## src/rtl/blackjack_state_ram.sv

```systemverilog
// Game-state store for the blackjack datapath: per-hand balance, bet, card count and card slots.
// Commands run as atomic read-modify-write operations; a separate registered port serves the display.
module blackjack_state_ram #(
    parameter int unsigned CURRENCY_BITS = 16,
    parameter int unsigned MAX_CARDS     = 7,
    parameter int unsigned NUM_PLAYERS   = 2,
    parameter int unsigned START_BALANCE = 1000,
    localparam int unsigned NUM_HANDS    = NUM_PLAYERS + 1,
    localparam int unsigned NUM_WORDS    = 3 + MAX_CARDS,
    localparam int unsigned HAND_BITS    = $clog2(NUM_HANDS),
    localparam int unsigned WORD_BITS    = $clog2(NUM_WORDS)
) (
    input  logic                     clk,
    input  logic                     rst,
    input  logic                     cmd_valid,
    output logic                     cmd_ready,
    input  logic [2:0]               cmd_op,
    input  logic [HAND_BITS-1:0]     cmd_hand,
    input  logic [WORD_BITS-1:0]     cmd_word,
    input  logic [CURRENCY_BITS-1:0] cmd_data,
    output logic                     rsp_valid,
    output logic [CURRENCY_BITS-1:0] rsp_data,
    output logic                     rsp_err,
    input  logic [HAND_BITS-1:0]     disp_hand,
    input  logic [WORD_BITS-1:0]     disp_word,
    output logic [CURRENCY_BITS-1:0] disp_data
);

    localparam logic [2:0] OpRead      = 3'd0;
    localparam logic [2:0] OpWrite     = 3'd1;
    localparam logic [2:0] OpBalAdd    = 3'd2;
    localparam logic [2:0] OpBalSub    = 3'd3;
    localparam logic [2:0] OpPlaceBet  = 3'd4;
    localparam logic [2:0] OpPushCard  = 3'd5;
    localparam logic [2:0] OpClearHand = 3'd6;
    localparam logic [2:0] OpNewRound  = 3'd7;

    localparam logic [WORD_BITS-1:0] WordBal = WORD_BITS'(0);
    localparam logic [WORD_BITS-1:0] WordBet = WORD_BITS'(1);
    localparam logic [WORD_BITS-1:0] WordCnt = WORD_BITS'(2);

    typedef enum logic [1:0] {StIdle, StExec, StSweep} state_e;

    state_e                   r_state, w_state_next;
    logic [2:0]               r_op;
    logic [HAND_BITS-1:0]     r_hand;
    logic [WORD_BITS-1:0]     r_word;
    logic [CURRENCY_BITS-1:0] r_data;
    logic [HAND_BITS-1:0]     r_sweep;
    logic                     r_rsp_valid;
    logic [CURRENCY_BITS-1:0] r_rsp_data;
    logic                     r_rsp_err;
    logic [CURRENCY_BITS-1:0] r_disp_data;
    logic [CURRENCY_BITS-1:0] r_mem [NUM_HANDS][NUM_WORDS];

    logic                     w_hand_ok, w_word_ok, w_disp_ok, w_sweep_last, w_accept;
    logic [HAND_BITS-1:0]     w_hsel, w_disp_hsel;
    logic [WORD_BITS-1:0]     w_wsel, w_disp_wsel;
    logic [CURRENCY_BITS-1:0] w_bal, w_bet, w_cnt, w_word_val;
    logic [CURRENCY_BITS:0]   w_bal_sum;
    logic                     w_wa_en, w_wb_en;
    logic [WORD_BITS-1:0]     w_wa_word, w_wb_word;
    logic [CURRENCY_BITS-1:0] w_wa_data, w_wb_data;
    logic [CURRENCY_BITS-1:0] w_rsp_data;
    logic                     w_rsp_err;

    // Ready drops during the response cycle so throughput is one command per three cycles.
    assign cmd_ready    = (r_state == StIdle) && !r_rsp_valid;
    assign w_accept     = cmd_valid && cmd_ready;
    assign rsp_valid    = r_rsp_valid;
    assign rsp_data     = r_rsp_data;
    assign rsp_err      = r_rsp_err;
    assign disp_data    = r_disp_data;

    assign w_hand_ok    = 32'(r_hand) <= NUM_PLAYERS;
    assign w_word_ok    = 32'(r_word) < NUM_WORDS;
    assign w_hsel       = w_hand_ok ? r_hand : '0;
    assign w_wsel       = w_word_ok ? r_word : '0;
    assign w_bal        = r_mem[w_hsel][WordBal];
    assign w_bet        = r_mem[w_hsel][WordBet];
    assign w_cnt        = r_mem[w_hsel][WordCnt];
    assign w_word_val   = r_mem[w_hsel][w_wsel];
    assign w_bal_sum    = {1'b0, w_bal} + {1'b0, r_data};
    assign w_sweep_last = r_sweep == HAND_BITS'(NUM_PLAYERS);

    assign w_disp_ok    = (32'(disp_hand) <= NUM_PLAYERS) && (32'(disp_word) < NUM_WORDS);
    assign w_disp_hsel  = w_disp_ok ? disp_hand : '0;
    assign w_disp_wsel  = w_disp_ok ? disp_word : '0;

    always_comb begin
        w_state_next = r_state;
        case (r_state)
            StIdle:  if (w_accept) w_state_next = (cmd_op == OpNewRound) ? StSweep : StExec;
            StExec:  w_state_next = StIdle;
            StSweep: if (w_sweep_last) w_state_next = StIdle;
            default: w_state_next = StIdle;
        endcase
    end

    // Each operation writes at most two words of the selected hand (port a, port b).
    always_comb begin
        w_wa_en    = 1'b0;
        w_wa_word  = '0;
        w_wa_data  = '0;
        w_wb_en    = 1'b0;
        w_wb_word  = '0;
        w_wb_data  = '0;
        w_rsp_data = '0;
        w_rsp_err  = 1'b0;
        if (!w_hand_ok) begin
            w_rsp_err = 1'b1;
        end else begin
            case (r_op)
                OpRead: begin
                    if (w_word_ok) w_rsp_data = w_word_val;
                    else           w_rsp_err  = 1'b1;
                end
                OpWrite: begin
                    if (w_word_ok) begin
                        w_wa_en    = 1'b1;
                        w_wa_word  = r_word;
                        w_wa_data  = r_data;
                        w_rsp_data = r_data;
                    end else begin
                        w_rsp_err = 1'b1;
                    end
                end
                OpBalAdd: begin
                    w_wa_en    = 1'b1;
                    w_wa_word  = WordBal;
                    w_wa_data  = w_bal_sum[CURRENCY_BITS] ? '1 : w_bal_sum[CURRENCY_BITS-1:0];
                    w_rsp_data = w_wa_data;
                end
                OpBalSub: begin
                    if (r_data > w_bal) begin
                        w_rsp_err  = 1'b1;
                        w_rsp_data = w_bal;
                    end else begin
                        w_wa_en    = 1'b1;
                        w_wa_word  = WordBal;
                        w_wa_data  = w_bal - r_data;
                        w_rsp_data = w_wa_data;
                    end
                end
                OpPlaceBet: begin
                    if ((w_bet != '0) || (r_data > w_bal)) begin
                        w_rsp_err  = 1'b1;
                        w_rsp_data = w_bet;
                    end else begin
                        w_wa_en    = 1'b1;
                        w_wa_word  = WordBal;
                        w_wa_data  = w_bal - r_data;
                        w_wb_en    = 1'b1;
                        w_wb_word  = WordBet;
                        w_wb_data  = r_data;
                        w_rsp_data = r_data;
                    end
                end
                OpPushCard: begin
                    if (w_cnt >= CURRENCY_BITS'(MAX_CARDS)) begin
                        w_rsp_err  = 1'b1;
                        w_rsp_data = w_cnt;
                    end else begin
                        w_wa_en    = 1'b1;
                        w_wa_word  = WORD_BITS'(32'd3 + 32'(w_cnt));
                        w_wa_data  = {{(CURRENCY_BITS-4){1'b0}}, r_data[3:0]};
                        w_wb_en    = 1'b1;
                        w_wb_word  = WordCnt;
                        w_wb_data  = w_cnt + CURRENCY_BITS'(1);
                        w_rsp_data = w_wb_data;
                    end
                end
                OpClearHand: begin
                    w_wa_en   = 1'b1;
                    w_wa_word = WordBet;
                    w_wb_en   = 1'b1;
                    w_wb_word = WordCnt;
                end
                default: ;
            endcase
        end
    end

    always_ff @(posedge clk or negedge rst) begin
        if (!rst) begin
            r_state     <= StIdle;
            r_op        <= '0;
            r_hand      <= '0;
            r_word      <= '0;
            r_data      <= '0;
            r_sweep     <= '0;
            r_rsp_valid <= 1'b0;
            r_rsp_data  <= '0;
            r_rsp_err   <= 1'b0;
            r_disp_data <= '0;
            for (int h = 0; h < NUM_HANDS; h++) begin
                for (int w = 0; w < NUM_WORDS; w++) begin
                    r_mem[h][w] <= (w == 0) ? CURRENCY_BITS'(START_BALANCE) : '0;
                end
            end
        end else begin
            r_state     <= w_state_next;
            r_rsp_valid <= 1'b0;
            r_disp_data <= w_disp_ok ? r_mem[w_disp_hsel][w_disp_wsel] : '0;
            case (r_state)
                StIdle: begin
                    if (w_accept) begin
                        r_op    <= cmd_op;
                        r_hand  <= cmd_hand;
                        r_word  <= cmd_word;
                        r_data  <= cmd_data;
                        r_sweep <= '0;
                    end
                end
                StExec: begin
                    if (w_wa_en) r_mem[w_hsel][w_wa_word] <= w_wa_data;
                    if (w_wb_en) r_mem[w_hsel][w_wb_word] <= w_wb_data;
                    r_rsp_valid <= 1'b1;
                    r_rsp_data  <= w_rsp_data;
                    r_rsp_err   <= w_rsp_err;
                end
                StSweep: begin
                    r_mem[r_sweep][WordBet] <= '0;
                    r_mem[r_sweep][WordCnt] <= '0;
                    r_sweep                 <= r_sweep + HAND_BITS'(1);
                    if (w_sweep_last) begin
                        r_rsp_valid <= 1'b1;
                        r_rsp_data  <= '0;
                        r_rsp_err   <= 1'b0;
                    end
                end
                default: ;
            endcase
        end
    end

endmodule

```

## config.mk

```make
export PLATFORM = asap7
export DESIGN_NAME = blackjack_state_ram
export DESIGN_NICKNAME = d
export VERILOG_FILES = /design/src/rtl/blackjack_state_ram.sv
export SDC_FILE = /design/constraint.sdc
export NUM_CORES = 2
export LEC_CHECK = 0
export ABC_AREA = 1
export BUFFER_PORTS_ARGS = -buffer_cell BUFx2_ASAP7_75t_R
export CAP_MARGIN = 20
export CORE_ASPECT_RATIO = 1.1
export CORE_MARGIN = 3
export CORE_UTILIZATION = 60
export CORNER = TC
export DETAILED_ROUTE_END_ITERATION = 12
export PLACE_DENSITY = 0.83
export RECOVER_POWER = 50
export SYNTH_ARGS = -nofsm -noshare
export SYNTH_HDL_FRONTEND = slang
export SYNTH_SLANG_ARGS = --single-unit
```

## constraint.sdc

```tcl
# times in ps, capacitances in fF
create_clock -name clk -period 1340 [get_ports clk]
set_input_delay 268 -clock clk [delete_from_list [all_inputs] [get_ports clk]]
set_output_delay 268 -clock clk [all_outputs]
set_load 2 [all_outputs]
```

==> key figures <==
Run status
  • Status: complete, but fails checks
  • Failing checks: max-capacitance violations, max-slew violations

Cells and area
  • Area Overhead vs Synth: 5.37%
  • Diodes inserted: 0
  • Fin nets: 5243
  • Layout cell share with drive strength beyond 1: 0.150

Die
  • Die ar.: 0.00142 sq mm
  • DIE HEIGHT: 39.2 um
  • Initial Util: 0.606
  • Die Wd: 36.2 um
  • # rows: 122
  • I/O pins: 69
  • Core area: 993 sq um

Critical path
  • Crit path capture type: flop
  • Reg2Reg Launch Point: r_hand[0]
  • Arrival time of the worst setup path: 1117 ps
  • CP Data Required Time: 1434 ps
  • WS Path Type: flop to flop
  • Worst setup SP type: flop
  • Reg-to-reg slack, setup: 317 ps
  • CP startpoint: r_hand[0]
  • Reg2reg end: r_mem[411]
  • Max FO, Critical Path: 40
  • R2R depth: 18

Hold path
  • Hold endpoint: rsp_data[7]
  • Worst hold path depth: 1
  • Hold Crit Start: rsp_data[7]
  • Worst Hold Class: flop to flop

Route
  • ANT nets after route: 0
  • 1st-pass router iterations: 4
  • DRC viols: 0
  • WL/cell: 3.72 um
  • Vias post-DR: 50700
  • Vias per cell: 9.16
  • Drt initial violations: 1669
  • WL final: 20600 um

Global routing
  • Maximum number of pins on one net before global-route repair: 156
  • Vias in the first global route: 42300
  • Overflow after GRT: 0
  • Total GRT Usage: 0.166
  • Wire length of the first global-routing pass: 28500 um

Logic synthesis
  • Syn Area/Cell: 0.125 sq um
  • Top cells by area, synth: DFFASRHQNx1 (34%), OAI21x1 (9.6%), AO21x1 (8.6%), NAND2x1 (7.9%), NOR2x1 (5.6%)
  • #FFs+latches synth: 543
  • Cell taking the most area after synthesis: DFFASRHQNx1
  • Cells after synthesis: 4823
  • Ys Warns: 1
  • Async SR Flop Fraction: 1.00
  • Most frequent cells after synthesis: INVx1 (606), AO21x1 (591), NAND2x1 (545), DFFASRHQNx1 (543), OAI21x1 (494)
  • Synth top area share: 0.342
  • Netlist cell types: 43
  • Most used DFF post-synth: DFFASRHQNx1
  • Cell Area, Synth: 601 sq um
  • Most common cell in the synthesized netlist: INVx1
  • Sequential element share of the synthesized area: 0.342

Power and ir drop
  • Static Leak: 490 nW
  • Power Density: 4420 mW/mm^2
  • Maximum vdd drop: 2.74 mV

Timing
  • RSZ-0062 raised after global routing: no
  • Final Cycle Share: 0.764
  • Final setup viols: 0
  • Max Fclk: 977 MHz
  • Final setup TNS: 0 ps
  • Worst slew margin: -0.792
  • Layout Skew: 16.7 ps
  • Period minus WS final: 1023 ps
  • Hold Vio Cnt, Final: 0
  • Worst hold margin: 56.5 ps
  • Max Transition Viols Final: 418
  • Actual slew at the worst max-slew pin: 573 ps

Clock network
  • Number of setup buffers added after CTS: 0
  • CTS max path bufs: 3
  • Hold buffers post-CTS: 0
  • Root Buffer: BUFx8
  • Resized cells post-CTS: 0
  • H-Tree Depth: 1
  • Clock Latency Late Sink: 113 ps
  • Clock sink count: 543
  • CTS Buf Count: 30
  • CTS tree: done
  • Clock slew at reported path FFs: 19 ps

Run
  • Max Cap Violations: 2

Placed design
  • Post-DP HPWL: 14200 um
  • Port buffer count: 68
  • Routability congestion estimate from global placement: 0.713
==> where the power goes <==
part | internal (mW) | leakage [nW] | total (mW) | switching [mW]
Combinational | 0.549 | 393 | 1.87 | 1.32
Sequential | 0.449 | 78.4 | 0.566 | 0.117
Clock | 0.179 | 18.6 | 0.361 | 0.182
Total | 1.18 | 490 | 2.80 | 1.62
==> stage by stage <==
stage / util / area (sq um) / cells / setup WS (ps) / total power, mW
6_report: 0.638 / 634 / 5534 / 317 / 2.80
3_5_place_dp: 0.625 / 621 / 5478 / 367 / 2.38
4_1_cts: 0.638 / 634 / 5531 / 354 / 2.73
2_1_floorplan: - / 625 / 5365 / 666 / 2.03
3_3_place_gp: 0.625 / 621 / 5478 / 385 / 2.36
5_1_grt: 0.638 / 634 / 5534 / 306 / 2.83
==> registers in the layout, summed over array words and instances (netlist names), 2 cells and up <==
| register | cells |
|---|---|
| disp_data | 16 |
| r_data | 16 |
| r_hand | 2 |
| r_mem | 480 |
| r_op | 3 |
| r_state | 2 |
| r_sweep | 2 |
| r_word | 4 |
| rsp_data | 16 |
==> cells in the final DEF (no fill, tap or decap), drive strengths merged, types with 21 or more instances in the layout <==
| master | synthesis | final |
|---|---|---|
| AO221 | 73 | 73 |
| AO21 | 591 | 591 |
| OAI21 | 494 | 494 |
| NOR3 | 23 | 23 |
| TIEHI | 1 | 543 |
| NOR2 | 391 | 391 |
| OA211 | 80 | 80 |
| AOI22 | 62 | 62 |
| XOR2 | 21 | 21 |
| NAND2 | 552 | 552 |
| AND2 | 105 | 105 |
| OA21 | 313 | 313 |
| AND3 | 108 | 108 |
| OR3 | 91 | 91 |
| BUF | 344 | 197 |
| INV | 619 | 626 |
| OAI22 | 64 | 64 |
| NAND3 | 60 | 60 |
| DFFASRHQN | 543 | 543 |
| AOI21 | 204 | 204 |
==> critical path, stage by stage, from the launching register on <==
cell         delay [ps]
DFFASRHQNx1         113
INVx2                67
NOR2x2              120
BUFx6f               66
AOI22x1              28
NAND3x1              30
NAND2x1              30
AND2x2               32
NAND2x1              12
NOR2x1               13
OAI21x1              33
AOI21x1              22
NAND2x1              83
INVx1                99
AOI21x1              27
AOI21x1              16
BUFx3                47
INVx1                93
OAI21x1              19
==> logic make-up after synthesis <==
logic type / Yosys count / synth area share
compound gates: 1939 / 0.353
xor+xnor: 23 / 0.00613
fa+ha+maj: 7 / 0.00177
buf+inv: 963 / 0.0894
flops: 543 / 0.342
other cells: 1 / 0.0000727
simple gates: 1347 / 0.207
==> final cells by class <==
| class | instances | area [sq um] |
|---|---|---|
| Fill cell | 5223 | 359 |
| Multi-Input combinational cell | 3316 | 342 |
| Sequential cell | 543 | 206 |
| Inverter | 619 | 27.5 |
| Tie cell | 543 | 23.8 |
| Timing Repair Buffer | 154 | 13.1 |
| Clock buffer | 43 | 11.2 |
| Tap cell | 306 | 8.92 |
| Clock inverter | 10 | 1.63 |
==> worst max-delay path by stage <==
stage                             to  cells past startpoint
final                     r_mem[411]                     18
after global routing      r_mem[411]                     18
after CTS                 r_mem[415]                     17
after detailed placement  r_mem[335]                     17
after global placement    r_mem[335]                     16
after floorplan           r_mem[405]                     21
==> per-layer routing <==
metal | track usage | routed length, um | vias to the layer above
M4 | 0.0819 | 4330 | 909
M3 | 0.332 | 9660 | 6340
M2 | 0.328 | 4940 | 27000
M7 | 0 | 3 | -
M6 | 0 | 63 | 2
M5 | 0.0756 | 1590 | 69
M1 | - | - | 16400
No activity file was read; power rests on OpenSTA's default activity.
